<file path="config.mk">
export PLATFORM = asap7
export DESIGN_NAME = walu_stream_driver
export DESIGN_NICKNAME = d
export VERILOG_FILES = /design/src/rtl/walu_pkg.sv /design/src/rtl/walu_resp_fifo.sv /design/src/rtl/walu_stream_driver.sv
export SDC_FILE = /design/constraint.sdc
export NUM_CORES = 1
export LEC_CHECK = 0
export BUFFER_PORTS_ARGS = -buffer_cell BUFx2_ASAP7_75t_R
export CORE_ASPECT_RATIO = 1.1
export CORE_MARGIN = 1.2
export CORE_UTILIZATION = 60
export CORNER = BC
export DETAILED_ROUTE_END_ITERATION = 10
export PLACE_DENSITY = 0.95
export REMOVE_ABC_BUFFERS = 1
export SLEW_MARGIN = 20
export SYNTH_ARGS = -nofsm -noshare
export SYNTH_HDL_FRONTEND = slang
export SYNTH_SLANG_ARGS = --single-unit
</file>
<file path="constraint.sdc">
# times in ps, capacitances in fF
create_clock -name clk -period 1080 [get_ports clk]
set_input_delay 162 -clock clk [delete_from_list [all_inputs] [get_ports clk]]
set_output_delay 162 -clock clk [all_outputs]
set_load 2 [all_outputs]
</file>
<file path="src/rtl/walu_pkg.sv">
// Shared types and defaults for the WALU stream driver and its response buffer.
package walu_pkg;
  localparam int DATA_WIDTH = 32;
  localparam int RESP_DEPTH = 4;

  typedef logic [DATA_WIDTH-1:0] data_t;

  typedef enum logic [2:0] {
    OP_ADD = 3'd0,
    OP_SUB = 3'd1,
    OP_AND = 3'd2,
    OP_OR  = 3'd3,
    OP_XOR = 3'd4,
    OP_SLL = 3'd5,
    OP_SRL = 3'd6,
    OP_SRA = 3'd7
  } op_t;
endpackage

</file>
<file path="src/rtl/walu_resp_fifo.sv">
// Response buffer: power-of-two depth FIFO with occupancy count and show-ahead head output.
module walu_resp_fifo #(
  parameter int WIDTH = 36,
  parameter int DEPTH = 4,
  localparam int AW = $clog2(DEPTH),
  localparam int CW = AW + 1
) (
  input  logic             clk,
  input  logic             rst,
  input  logic             wr_en,
  input  logic [WIDTH-1:0] wr_data,
  input  logic             rd_en,
  output logic [WIDTH-1:0] rd_data,
  output logic [CW-1:0]    count,
  output logic             empty
);
  logic [WIDTH-1:0] mem [DEPTH];
  logic [AW-1:0]    wr_ptr;
  logic [AW-1:0]    rd_ptr;
  logic             full;
  logic             do_wr;
  logic             do_rd;

  assign full    = (count == CW'(DEPTH));
  assign empty   = (count == '0);
  assign do_wr   = wr_en && !full;
  assign do_rd   = rd_en && !empty;
  assign rd_data = mem[rd_ptr];

  // Storage is cleared too so the head reads zero out of reset.
  always_ff @(posedge clk or posedge rst) begin
    if (rst) begin
      wr_ptr <= '0;
      rd_ptr <= '0;
      count  <= '0;
      for (int i = 0; i < DEPTH; i++) mem[i] <= '0;
    end else begin
      if (do_wr) begin
        mem[wr_ptr] <= wr_data;
        wr_ptr      <= wr_ptr + 1'b1;
      end
      if (do_rd) rd_ptr <= rd_ptr + 1'b1;
      count <= count + CW'(do_wr) - CW'(do_rd);
    end
  end

  a_no_write_when_full: assert property (@(posedge clk) disable iff (rst) !(wr_en && full))
    else $error("walu_resp_fifo: write attempted while full");
endmodule

</file>
<file path="src/rtl/walu_stream_driver.sv">
// Streams tagged requests through an external combinational ALU and buffers the tagged results.
module walu_stream_driver #(
  parameter int DATA_WIDTH = walu_pkg::DATA_WIDTH,
  parameter int RESP_DEPTH = walu_pkg::RESP_DEPTH,
  parameter int TAG_WIDTH  = 4
) (
  input  logic                  clk,
  input  logic                  rst,
  input  logic                  req_valid,
  output logic                  req_ready,
  input  logic [DATA_WIDTH-1:0] req_a,
  input  logic [DATA_WIDTH-1:0] req_b,
  input  walu_pkg::op_t         req_op,
  output logic [DATA_WIDTH-1:0] alu_a,
  output logic [DATA_WIDTH-1:0] alu_b,
  output walu_pkg::op_t         alu_op,
  input  logic [DATA_WIDTH-1:0] alu_res,
  output logic                  resp_valid,
  input  logic                  resp_ready,
  output logic [DATA_WIDTH-1:0] resp_res,
  output logic [TAG_WIDTH-1:0]  resp_tag
);
  import walu_pkg::*;

  localparam int CW = $clog2(RESP_DEPTH) + 1;
  localparam int FW = TAG_WIDTH + DATA_WIDTH;

  logic [DATA_WIDTH-1:0] a_p0;
  logic [DATA_WIDTH-1:0] b_p0;
  op_t                   op_p0;
  logic [TAG_WIDTH-1:0]  tag_p0;
  logic                  vld_p0;
  logic [TAG_WIDTH-1:0]  tag_cnt;
  logic [CW-1:0]         fifo_count;
  logic [CW:0]           occupancy;
  logic                  fifo_empty;
  logic [FW-1:0]         head;
  logic                  accept;

  // Issue stage counts toward occupancy so its pending write always has a free slot.
  assign occupancy = {1'b0, fifo_count} + {{CW{1'b0}}, vld_p0};
  assign req_ready = (occupancy < (CW+1)'(RESP_DEPTH));
  assign accept    = req_valid && req_ready;

  // Stage p0: issue registers feeding the ALU; operands hold when idle.
  always_ff @(posedge clk or posedge rst) begin
    if (rst) begin
      a_p0    <= '0;
      b_p0    <= '0;
      op_p0   <= OP_ADD;
      tag_p0  <= '0;
      vld_p0  <= 1'b0;
      tag_cnt <= '0;
    end else begin
      vld_p0 <= accept;
      if (accept) begin
        a_p0    <= req_a;
        b_p0    <= req_b;
        op_p0   <= req_op;
        tag_p0  <= tag_cnt;
        tag_cnt <= tag_cnt + 1'b1;
      end
    end
  end

  assign alu_a  = a_p0;
  assign alu_b  = b_p0;
  assign alu_op = op_p0;

  // Stage p1: ALU result captured with its tag into the response FIFO.
  walu_resp_fifo #(
    .WIDTH (FW),
    .DEPTH (RESP_DEPTH)
  ) u_fifo (
    .clk     (clk),
    .rst     (rst),
    .wr_en   (vld_p0),
    .wr_data ({tag_p0, alu_res}),
    .rd_en   (resp_ready),
    .rd_data (head),
    .count   (fifo_count),
    .empty   (fifo_empty)
  );

  assign resp_valid           = !fifo_empty;
  assign {resp_tag, resp_res} = head;
endmodule

</file>
==> results of run 1 <==
-- worst reg2reg max path, stage delays in order, from the launching register on --
cell and delay [ps]:
DFFASRHQNx1 54, OA31x2 29, BUFx3 33, NAND2x1 66, BUFx3 56, INVx2 67, NAND2x1 18, OA21x2 17
-- cells in the final DEF, fill, tap and decap left out --
cell type      n
AND2x4         1
AND3x1        10
AO211x2        2
AO21x1       169
AOI211x1       2
AOI21x1        9
BUFx12         2
BUFx16f        2
BUFx2        216
BUFx3         10
BUFx4          3
BUFx6f         1
BUFx8         30
DFFASRHQNx1  227
FAx1           1
INVx1        144
INVx2          2
INVx3          2
INVx5          1
NAND2x1      149
NAND2x2        1
NOR2x1         3
OA211x2       36
OA21x2       239
OA31x2         1
OAI21x1        4
OR2x2          5
OR3x1          1
OR4x1          1
TIEHIx1      227
XNOR2x2        7
XOR2x2         3
-- layout make-up --
type | instances | share of cell area
Timing Repair Buffer | 220 | 0.0870
Sequential cell | 227 | 0.447
Multi-Input combinational cell | 644 | 0.326
Clock inverter | 2 | 0.000909
Inverter | 147 | 0.0337
Clock buffer | 44 | 0.0347
Tie cell | 227 | 0.0516
Tap cell | 126 | 0.0191
-- registers in the layout (all words and copies together), names as in the netlist --
register,cells
tag_p0,4
alu_a,32
alu_op,3
u_fifo.rd_ptr,2
u_fifo.count,3
vld_p0,1
u_fifo.wr_ptr,2
u_fifo.mem,144
alu_b,32
tag_cnt,4
-- cells in the mapped netlist --
| master | count |
|---|---|
| AND2x4 | 1 |
| AND3x1 | 10 |
| AO211x2 | 2 |
| AO21x1 | 169 |
| AOI211x1 | 2 |
| AOI21x1 | 9 |
| BUFx2 | 78 |
| BUFx3 | 3 |
| DFFASRHQNx1 | 227 |
| FAx1 | 1 |
| INVx1 | 146 |
| INVx2 | 1 |
| NAND2x1 | 149 |
| NAND2x2 | 1 |
| NOR2x1 | 3 |
| OA211x2 | 36 |
| OA21x2 | 239 |
| OA31x2 | 1 |
| OAI21x1 | 4 |
| OR2x2 | 5 |
| OR3x1 | 1 |
| OR4x1 | 1 |
| TIEHIx1 | 1 |
| XNOR2x2 | 7 |
| XOR2x2 | 3 |
-- routing by layer --
metal	vias to the layer above	part of all wire	GRT usage
M1	4159	-	-
M2	6185	0.29	0.261
M3	1143	0.49	0.250
M4	127	0.19	0.0639
M5	2	0.027	0.0206
M6	0	0	0
M7	-	0	0
-- path summary, 6_finish.rpt --
check	from	to	depth (start not counted)
min in group asynchronous	rst	u_fifo.mem[120]	2
max in group asynchronous	rst	alu_b[2]	3
hold / removal	u_fifo.mem[104]	u_fifo.mem[104]	1
setup reg to reg	u_fifo.count[2]	tag_p0[2]	7
setup / recovery	u_fifo.rd_ptr[1]	resp_tag[3]	4
hold reg to reg	u_fifo.mem[104]	u_fifo.mem[104]	1
-- per-stage QoR --
| stage | std cells | instance area (µm²) |
|---|---|---|
| after detailed placement | 1589 | 185 |
| after global routing | 1637 | 193 |
| after CTS | 1635 | 192 |
| after floorplan | 1245 | 165 |
| final | 1637 | 193 |
| after global placement | 1589 | 185 |
-- power breakdown --
group / internal [mW] / switching [mW]
sequential: 0.575 / 0.113
clock: 0.156 / 0.112
combinational: 0.531 / 0.450
-- cells by family (layout without fill, tap and decap cells) --
kind of cell | Yosys count | in the layout | synth area share
other | 1 | 227 | 0.000271
AND/OR/NAND/NOR | 171 | 171 | 0.0935
XOR/XNOR | 10 | 10 | 0.00994
adder cells (fa/ha/maj) | 1 | 1 | 0.00127
flip-flops | 227 | 227 | 0.533
buffers and inverters | 228 | 413 | 0.0768
AO/OA/AOI/OAI | 462 | 462 | 0.285
==> flow_metrics.py, run 1 <==
metrics = {
    "synthesis": {
        "ys_types": 25,
        "yosysTopAreaCell": "DFFASRHQNx1",
        "synth_area_leaders": "DFFASRHQNx1 (53%), OA21x2 (15%), AO21x1 (9.2%)",
        "synth_warnings": 1,
        "syn_inst": 1100,
        "synth_top_cell_area_share": 0.533,
        "ys_seq_area_frac": 0.533,
        "yosys_register_bits": 227,
        "syn_area_per_cell_um2": 0.147,
        "syn_area_um2": 161,
    },
    "die": {
        "boundaryPins": 208,
        "num_rows": 63,
        "initial_utilization": 0.610,
        "die-area_um2": 353,
        "core_area_um2": 265,
        "die_h_um": 19.6,
        "die_w_um": 18.0,
    },
    "finish": {
        "nets": 1596,
        "multi_input_area_um2": 62.8,
        "final_layout_size_suffix_gt1_frac": 0.373,
        "diodes": 0,
        "syn_to_final_growth_pct": 19.4,
        "final_util": 0.728,
        "seq_area_um2": 86.1,
        "n_fill_cell": 1187,
    },
    "power_and_ir_drop": {
        "pwr_density_cell_nw_per_um2": 10100,
        "p_leak_nw": 87.5,
        "vdd_ir_drop_max_mv": 5.29,
        "total_power_mw": 1.94,
    },
    "run_status": {
        "outcome": "finished clean",
    },
    "clock_network": {
        "hold_buffers": 0,
        "clk_latency_ps": 73,
        "ctsHtreeMaxLevel": 1,
        "cts_setup_buffers": 0,
        "numCtsBuffers": 25,
        "clock-sinks": 227,
        "cts-root-buf": "BUFx4",
        "clk_pin_slew_ps": 13,
        "cts.path.max_buffers": 3,
        "cts_tree": "built",
        "post_cts_resized": 0,
    },
    "critical_path": {
        "endpoint_kind": "output port",
        "critical-path-max-stage-delay_ps": 130,
        "required_ps": 918,
        "critPathKind": "register to output port",
        "ff2ff_setup_slack_ps": 726,
        "crit_arrival_ps": 440,
        "crit_family": "buffers and inverters",
        "crit_fanout": 38,
        "worstSetupStartpointType": "register",
        "path_cells": "INVx1 -> OA211x2 -> AO21x1 -> BUFx2",
        "cp_num_buf_inv": 2,
        "cpMaxStageDelayCell": "INVx1",
    },
    "drt": {
        "vias": 11600,
        "wl_per_cell_um": 2.19,
        "dr.first_iter.drc_count": 349,
        "wirelength_um": 3590,
        "m2Wirelength_um": 1050,
        "wl_m4_um": 686,
        "wl_m3_um": 1750,
        "vias_per_cell": 7.10,
        "drc": 0,
        "drt_first_pass_iters": 4,
        "ant_nets": 0,
    },
    "timing": {
        "slew_viol_final": 0,
        "clock.fmax_mhz": 1660,
        "finalHoldViolCount": 0,
        "min_period_ps": 602,
        "setup_slack_ps": 478,
        "tightest_slew_ps": 238,
        "maxSlewHeadroom": 0.256,
        "setup_viol": 0,
        "clock_skew_ps": 4.88,
        "finalCritPeriodShare": 0.558,
        "finalSetupTns_ps": 0,
        "timing.hold.ws_ps": 39.0,
        "rsz0062_at_grt": "no",
    },
    "global_route": {
        "grt_pass1_wl_um": 5680,
        "grt_usage": 0.121,
        "grt_max_degree": 99,
        "grt_pass1_vias": 11000,
        "gr-total-overflow": 0,
    },
    "placed_design": {
        "io_buffers": 207,
        "pre_cts_ws_ps": 533,
        "dp_hpwl_um": 2280,
        "place_congestion": 0.552,
    },
    "worst_hold_path": {
        "min_path_type": "register to register",
    },
    "job": {
        "maxCapViolations": 0,
    },
}
(Power assumes the default switching activity.)
==> inputs of run 2 (changes only) <==
--- a/config.mk
+++ b/config.mk
@@ -5,13 +5,14 @@
 export SDC_FILE = /design/constraint.sdc
 export NUM_CORES = 1
 export LEC_CHECK = 0
+export ABC_AREA = 1
 export BUFFER_PORTS_ARGS = -buffer_cell BUFx2_ASAP7_75t_R
 export CORE_ASPECT_RATIO = 1.1
 export CORE_MARGIN = 1.2
-export CORE_UTILIZATION = 60
+export CORE_UTILIZATION = 58
 export CORNER = BC
 export DETAILED_ROUTE_END_ITERATION = 10
-export PLACE_DENSITY = 0.95
+export PLACE_DENSITY = 0.92
 export REMOVE_ABC_BUFFERS = 1
 export SLEW_MARGIN = 20
 export SYNTH_ARGS = -nofsm -noshare
==> constraint.sdc (replaced) <==
# times in ps, capacitances in fF
create_clock -name clk -period 610 [get_ports clk]
set_input_delay 91.5 -clock clk [delete_from_list [all_inputs] [get_ports clk]]
set_output_delay 91.5 -clock clk [all_outputs]
set_load 2 [all_outputs]
==> run 2 against run 1 <==
Against the previous run: setup slack lost 250 ps; sequential power is 74% higher; combinational power grew 60%; wire length fell by 6.5%; core utilization shrank 4.2 points; clock skew increased by 0.65 ps; global-route usage down 1.7 points; largest power group unchanged.
==> flow_metrics.py, run 2 <==
metrics = {
    "run_status": {
        "outcome": "finished clean",
    },
    "synthesis": {
        "synth_most_common_cell": "DFFASRHQNx1",
        "yosys_register_bits": 227,
        "synth_warnings": 1,
        "syn_area_per_cell_um2": 0.149,
        "synthFlopType": "DFFASRHQNx1",
        "async_reset_ff_frac": 1.00,
        "ys_seq_area_frac": 0.485,
        "syn_inst": 1195,
        "ys_types": 23,
        "synth_area_leaders": "DFFASRHQNx1 (48%), OAI21x1 (10%), NAND2x1 (9.5%)",
        "syn_area_um2": 178,
        "yosysTopAreaCell": "DFFASRHQNx1",
        "synth_common_cells": "DFFASRHQNx1 (227), NAND2x1 (193), INVx1 (157)",
        "synth_top_cell_area_share": 0.485,
    },
    "timing": {
        "maxSlewHeadroom": 0.0158,
        "tightest_slew_ps": 315,
        "clock_skew_ps": 5.53,
        "timing.hold.ws_ps": 23.0,
        "finalSetupTns_ps": 0,
        "rsz0062_at_grt": "no",
        "slew_viol_final": 0,
        "min_period_ps": 385,
        "finalCritPeriodShare": 0.630,
        "clock.fmax_mhz": 2600,
        "finalHoldViolCount": 0,
        "setup_viol": 0,
    },
    "power_and_ir_drop": {
        "total_power_mw": 3.24,
        "p_seq_frac": 0.371,
        "power_frac_comb": 0.485,
        "vdd_ir_drop_max_mv": 7.57,
        "p_leak_nw": 92.1,
        "intPower_mw": 1.90,
        "p_sw_frac": 0.414,
        "power_switching_mw": 1.34,
        "clockPowerShare": 0.144,
        "pwr_density_cell_nw_per_um2": 15700,
    },
    "die": {
        "num_rows": 67,
        "die_w_um": 19.1,
        "initial_utilization": 0.590,
        "die_h_um": 20.8,
        "core_area_um2": 301,
        "die-area_um2": 396,
        "boundaryPins": 208,
    },
    "clock_network": {
        "cts.path.max_buffers": 3,
        "clk_pin_slew_ps": 12,
        "cts_tree": "built",
        "clock-sinks": 227,
        "post_cts_resized": 0,
        "cts_setup_buffers": 0,
        "hold_buffers": 0,
        "numCtsBuffers": 26,
        "cts-root-buf": "BUFx4",
        "ctsHtreeMaxLevel": 1,
        "clk_latency_ps": 73,
    },
    "finish": {
        "nets": 1687,
        "diodes": 0,
        "n_fill_cell": 1396,
        "largest_register_ff_count": 144,
        "regMostFlops": "u_fifo.mem",
        "final_layout_size_suffix_gt1_frac": 0.178,
        "final_cell_mix": "DFFASRHQNx1 (227), TIEHIx1 (227), BUFx2 (215)",
        "syn_to_final_growth_pct": 16.2,
        "finalInstanceArea_um2": 206,
        "final_util": 0.686,
    },
    "critical_path": {
        "timing.rr.start": "u_fifo.wr_ptr[1]",
        "r2r_end": "u_fifo.mem[112]",
        "critPathKind": "register to output port",
        "required_ps": 519,
        "worstSetupStartpointType": "register",
        "ff2ff_setup_slack_ps": 255,
        "crit_arrival_ps": 293,
        "r2r_cells": 6,
        "endpoint_kind": "output port",
        "cp_common_cell": "AO21x1",
        "cp_num_buf_inv": 2,
        "critical-path-max-stage-delay_ps": 66,
        "crit_fanout": 73,
        "cpMaxStageDelayCell": "INVx2",
        "crit_family": "buffers and inverters",
        "path_cells": "INVx2 -> AO21x1 -> AO21x1 -> NAND2x1 -> BUFx2",
    },
    "job": {
        "maxCapViolations": 0,
    },
    "drt": {
        "ant_nets": 0,
        "vias_per_cell": 6.73,
        "dr.first_iter.drc_count": 218,
        "wl_per_cell_um": 1.94,
        "drc": 0,
        "drt_first_pass_iters": 4,
        "vias": 11700,
        "wirelength_um": 3360,
    },
    "placed_design": {
        "place_congestion": 0.544,
        "dpl_cell_area_um2": 200,
        "dp_hpwl_um": 2310,
        "io_buffers": 207,
    },
    "global_route": {
        "grt_usage": 0.104,
        "grt_max_degree": 88,
        "grt_pass1_vias": 11200,
        "gr-total-overflow": 0,
        "grt_pass1_wl_um": 5520,
    },
    "worst_hold_path": {
        "min_path_type": "input pin to async pin",
    },
}
==> run 2: changes by cell type after synthesis, moves of 7 or more <==
cell / change
BUFx12f: +7
NAND2x1: +44
OA21x2: -237
OA211x2: -35
NAND3x1: +74
NOR2x1: +70
BUFx3: +13
BUFx2: -29
AO21x1: -23
AND3x1: -10
INVx1: +11
OAI21x1: +150
AOI21x1: +59
==> run 2: how the worst max path moves through the flow <==
| stage | from | to | cells past startpoint |
|---|---|---|---|
| after detailed placement | u_fifo.wr_ptr[1] | u_fifo.mem[112] | 6 |
| after floorplan | u_fifo.wr_ptr[1] | u_fifo.mem[36] | 5 |
| after global placement | u_fifo.wr_ptr[1] | u_fifo.mem[119] | 6 |
| after CTS | u_fifo.rd_ptr[1] | resp_res[23] | 5 |
| final | u_fifo.rd_ptr[1] | resp_res[18] | 5 |
| after global routing | u_fifo.rd_ptr[1] | resp_res[30] | 5 |
==> run 2: logic make-up after synthesis <==
group                    Yosys count  share of synthesized area
flip-flops                       227                      0.485
AND/OR/NAND/NOR                  343                      0.200
adder cells (fa/ha/maj)            1                    0.00115
AO/OA/AOI/OAI                    371                      0.220
XOR/XNOR                          10                    0.00903
buffers and inverters            242                     0.0855
other                              1                   0.000246
==> run 2: power groups by stage <==
stage	combinational, mW	sequential (mW)	clock (mW)
after floorplan	1.27	1.28	0
after global placement	1.55	1.20	0
after detailed placement	1.57	1.21	0
after CTS	1.58	1.20	0.466
after global routing	1.65	1.22	0.485
final	1.57	1.20	0.465
==> run 2: cell type report <==
class | instances | area (µm²) | share of cell area
tie cells | 227 | 9.93 | 0.0481
repair buffers | 219 | 16.4 | 0.0796
inverters | 157 | 6.94 | 0.0336
well taps | 134 | 3.91 | 0.0189
clock buffers | 43 | 6.60 | 0.0320
multi-input cells | 725 | 76.6 | 0.371
flip-flops and latches | 227 | 86.1 | 0.417
==> run 2: stage by stage <==
step	instances	worst slack, ps
after global placement	1689	285
after detailed placement	1689	279
after global routing	1732	211
after CTS	1732	226
final	1732	225
after floorplan	1336	-412
==> run 2: per-layer routing <==
metal | routed length (µm) | vias up | track usage
M7 | 0 | - | 0
M6 | 2 | 0 | 0
M5 | 87 | 2 | 0.0186
M4 | 557 | 121 | 0.0553
M3 | 1690 | 833 | 0.214
M2 | 1020 | 6360 | 0.221
M1 | - | 4347 | -
==> inputs of run 3 (changes only) <==
--- a/config.mk
+++ b/config.mk
@@ -9,10 +9,10 @@
 export BUFFER_PORTS_ARGS = -buffer_cell BUFx2_ASAP7_75t_R
 export CORE_ASPECT_RATIO = 1.1
 export CORE_MARGIN = 1.2
-export CORE_UTILIZATION = 58
+export CORE_UTILIZATION = 53
 export CORNER = BC
 export DETAILED_ROUTE_END_ITERATION = 10
-export PLACE_DENSITY = 0.92
+export PLACE_DENSITY = 0.89
 export REMOVE_ABC_BUFFERS = 1
 export SLEW_MARGIN = 20
 export SYNTH_ARGS = -nofsm -noshare
==> constraint.sdc (replaced) <==
# times in ps, capacitances in fF
create_clock -name clk -period 310 [get_ports clk]
set_input_delay 46.5 -clock clk [delete_from_list [all_inputs] [get_ports clk]]
set_output_delay 46.5 -clock clk [all_outputs]
set_load 2 [all_outputs]
==> run 3 against run 2 <==
Against the previous run: wire length grew 15%; combinational power up 100%; non-clock buffer count up 186; sequential power is 98% higher; final area increased by 7.4%; clock skew is 0.32 ps higher; count of clock-buffer cells in the layout is 1 higher; critical path type unchanged; flip-flop and latch count is the same; sequential share of layout area fell by 2.9 points; power grew 100%; via count is 9.9% higher.
==> flow_metrics.py, run 3 (synthesis gave the netlist of run 2 again) <==
metrics = {
    "power_and_ir_drop": {
        "clockPowerShare": 0.146,
        "vdd_ir_drop_max_mv": 13.7,
        "power_switching_mw": 2.71,
        "p_leak_nw": 103,
        "p_seq_frac": 0.366,
        "intPower_mw": 3.79,
        "p_sw_frac": 0.417,
        "power_frac_comb": 0.488,
        "pwr_density_cell_nw_per_um2": 29300,
    },
    "finish": {
        "diodes": 0,
        "regMostFlops": "u_fifo.mem",
        "multi_input_area_um2": 76.6,
        "mostFrequentLayoutCell": "BUFx2",
        "finalInstanceArea_um2": 222,
        "n_fill_cell": 1460,
        "largest_register_ff_count": 144,
        "syn_to_final_growth_pct": 24.8,
        "nets": 1873,
        "final_layout_size_suffix_gt1_frac": 0.264,
        "final_cell_mix": "BUFx2 (386), DFFASRHQNx1 (227), TIEHIx1 (227)",
        "final_util": 0.674,
        "seq_area_um2": 86.1,
    },
    "clock_network": {
        "clock-sinks": 227,
        "clk_latency_ps": 73,
        "cts_setup_buffers": 0,
        "cts-root-buf": "BUFx4",
        "numCtsBuffers": 26,
        "cts.path.max_buffers": 3,
        "ctsHtreeMaxLevel": 1,
        "clk_pin_slew_ps": 13,
        "cts_tree": "built",
    },
    "run_status": {
        "outcome": "finished clean",
    },
    "critical_path": {
        "worstSetupStartpointType": "register",
        "endpoint_kind": "output port",
        "required_ps": 264,
        "crit_fanout": 72,
        "crit_start": "u_fifo.rd_ptr[1]",
        "timing.rr.start": "u_fifo.count[1]",
        "crit_arrival_ps": 260,
        "critPathKind": "register to output port",
        "ff2ff_setup_slack_ps": 54,
    },
    "timing": {
        "tightest_slew_ps": 183,
        "clock_skew_ps": 5.85,
        "finalSetupTns_ps": 0,
        "slew_viol_final": 0,
        "clock.fmax_mhz": 3270,
        "maxSlewHeadroom": 0.428,
        "rsz0062_at_grt": "no",
        "setup_viol": 0,
        "min_period_ps": 306,
        "finalHoldViolCount": 0,
        "finalCritPeriodShare": 0.988,
    },
    "die": {
        "die_w_um": 19.9,
        "num_rows": 70,
        "die_h_um": 21.6,
        "core_area_um2": 329,
        "initial_utilization": 0.540,
        "die-area_um2": 429,
        "boundaryPins": 208,
    },
    "placed_design": {
        "place_congestion": 0.539,
        "dp_hpwl_um": 2460,
        "io_buffers": 207,
        "dpl_cell_area_um2": 202,
    },
    "worst_hold_path": {
        "min_path_type": "input pin to register",
        "hp-start": "alu_res[14]",
    },
    "global_route": {
        "gr-total-overflow": 0,
        "grt_max_degree": 74,
        "grt_pass1_vias": 12200,
        "grt_usage": 0.110,
        "grt_pass1_wl_um": 6210,
    },
    "drt": {
        "wl_m4_um": 623,
        "wirelength_um": 3870,
        "wl_per_cell_um": 2.01,
        "drt_first_pass_iters": 4,
        "m2Wirelength_um": 1160,
        "wl_m3_um": 2000,
        "vias_per_cell": 6.66,
        "vias": 12800,
        "ant_nets": 0,
        "dr.first_iter.drc_count": 254,
        "drc": 0,
    },
    "job": {
        "maxCapViolations": 0,
    },
}
[run 3: critical path: stages, from the launching register on]
cell         delay, ps
DFFASRHQNx1         49
BUFx5               45
AO21x1              31
AO21x1              17
NAND2x1             10
BUFx2               16
[run 3: metal layers]
metal  vias to the layer above  global-route usage  part of all wire
M7                           -                   0                 0
M6                           0                   0                 0
M5                           0              0.0160             0.022
M4                         100              0.0490              0.16
M3                        1008               0.236              0.52
M2                        6985               0.235              0.30
M1                        4720                   -                 -
[run 3: path summary, 6_finish.rpt]
check | to | cells past startpoint
min in group asynchronous | alu_a[6] | 4
max in group asynchronous | u_fifo.wr_ptr[0] | 5
setup / recovery | resp_res[19] | 5
setup reg to reg | alu_b[6] | 6
hold reg to reg | u_fifo.mem[63] | 1
hold / removal | u_fifo.mem[122] | 4
[run 3: repair_timing]
action	in CTS	in global routing
hold buffers	170	0
pin swaps	0	0
endpoints found under the hold margin	222	0
setup endpoints to repair	11	28
gates resized for setup	1	5
[run 3: cell type report]
class,count,share of cell area
Inverter,157,0.0314
Multi-Input combinational cell,725,0.345
Tie cell,227,0.0448
Tap cell,140,0.0184
Timing Repair Buffer,405,0.141
Clock buffer,44,0.0311
Sequential cell,227,0.388
[run 3: stage by stage]
step	hold WS, ps	total power, mW	cells	setup WS [ps]
2_1_floorplan	36.2	4.91	1336	-712
3_3_place_gp	37.1	5.43	1711	76.1
3_5_place_dp	37.5	5.50	1711	73.4
4_1_cts	3.38	6.48	1925	3.26
5_1_grt	1.18	6.72	1925	0.162
6_report	5.34	6.49	1925	3.77
[run 3: power groups by stage]
stage | clock, mW | sequential [mW] | combinational [mW]
global route | 0.986 | 2.41 | 3.32
CTS | 0.952 | 2.37 | 3.16
floorplan | 0 | 2.51 | 2.40
global placement | 0 | 2.38 | 3.06
detailed placement | 0 | 2.39 | 3.11
finish | 0.946 | 2.38 | 3.17
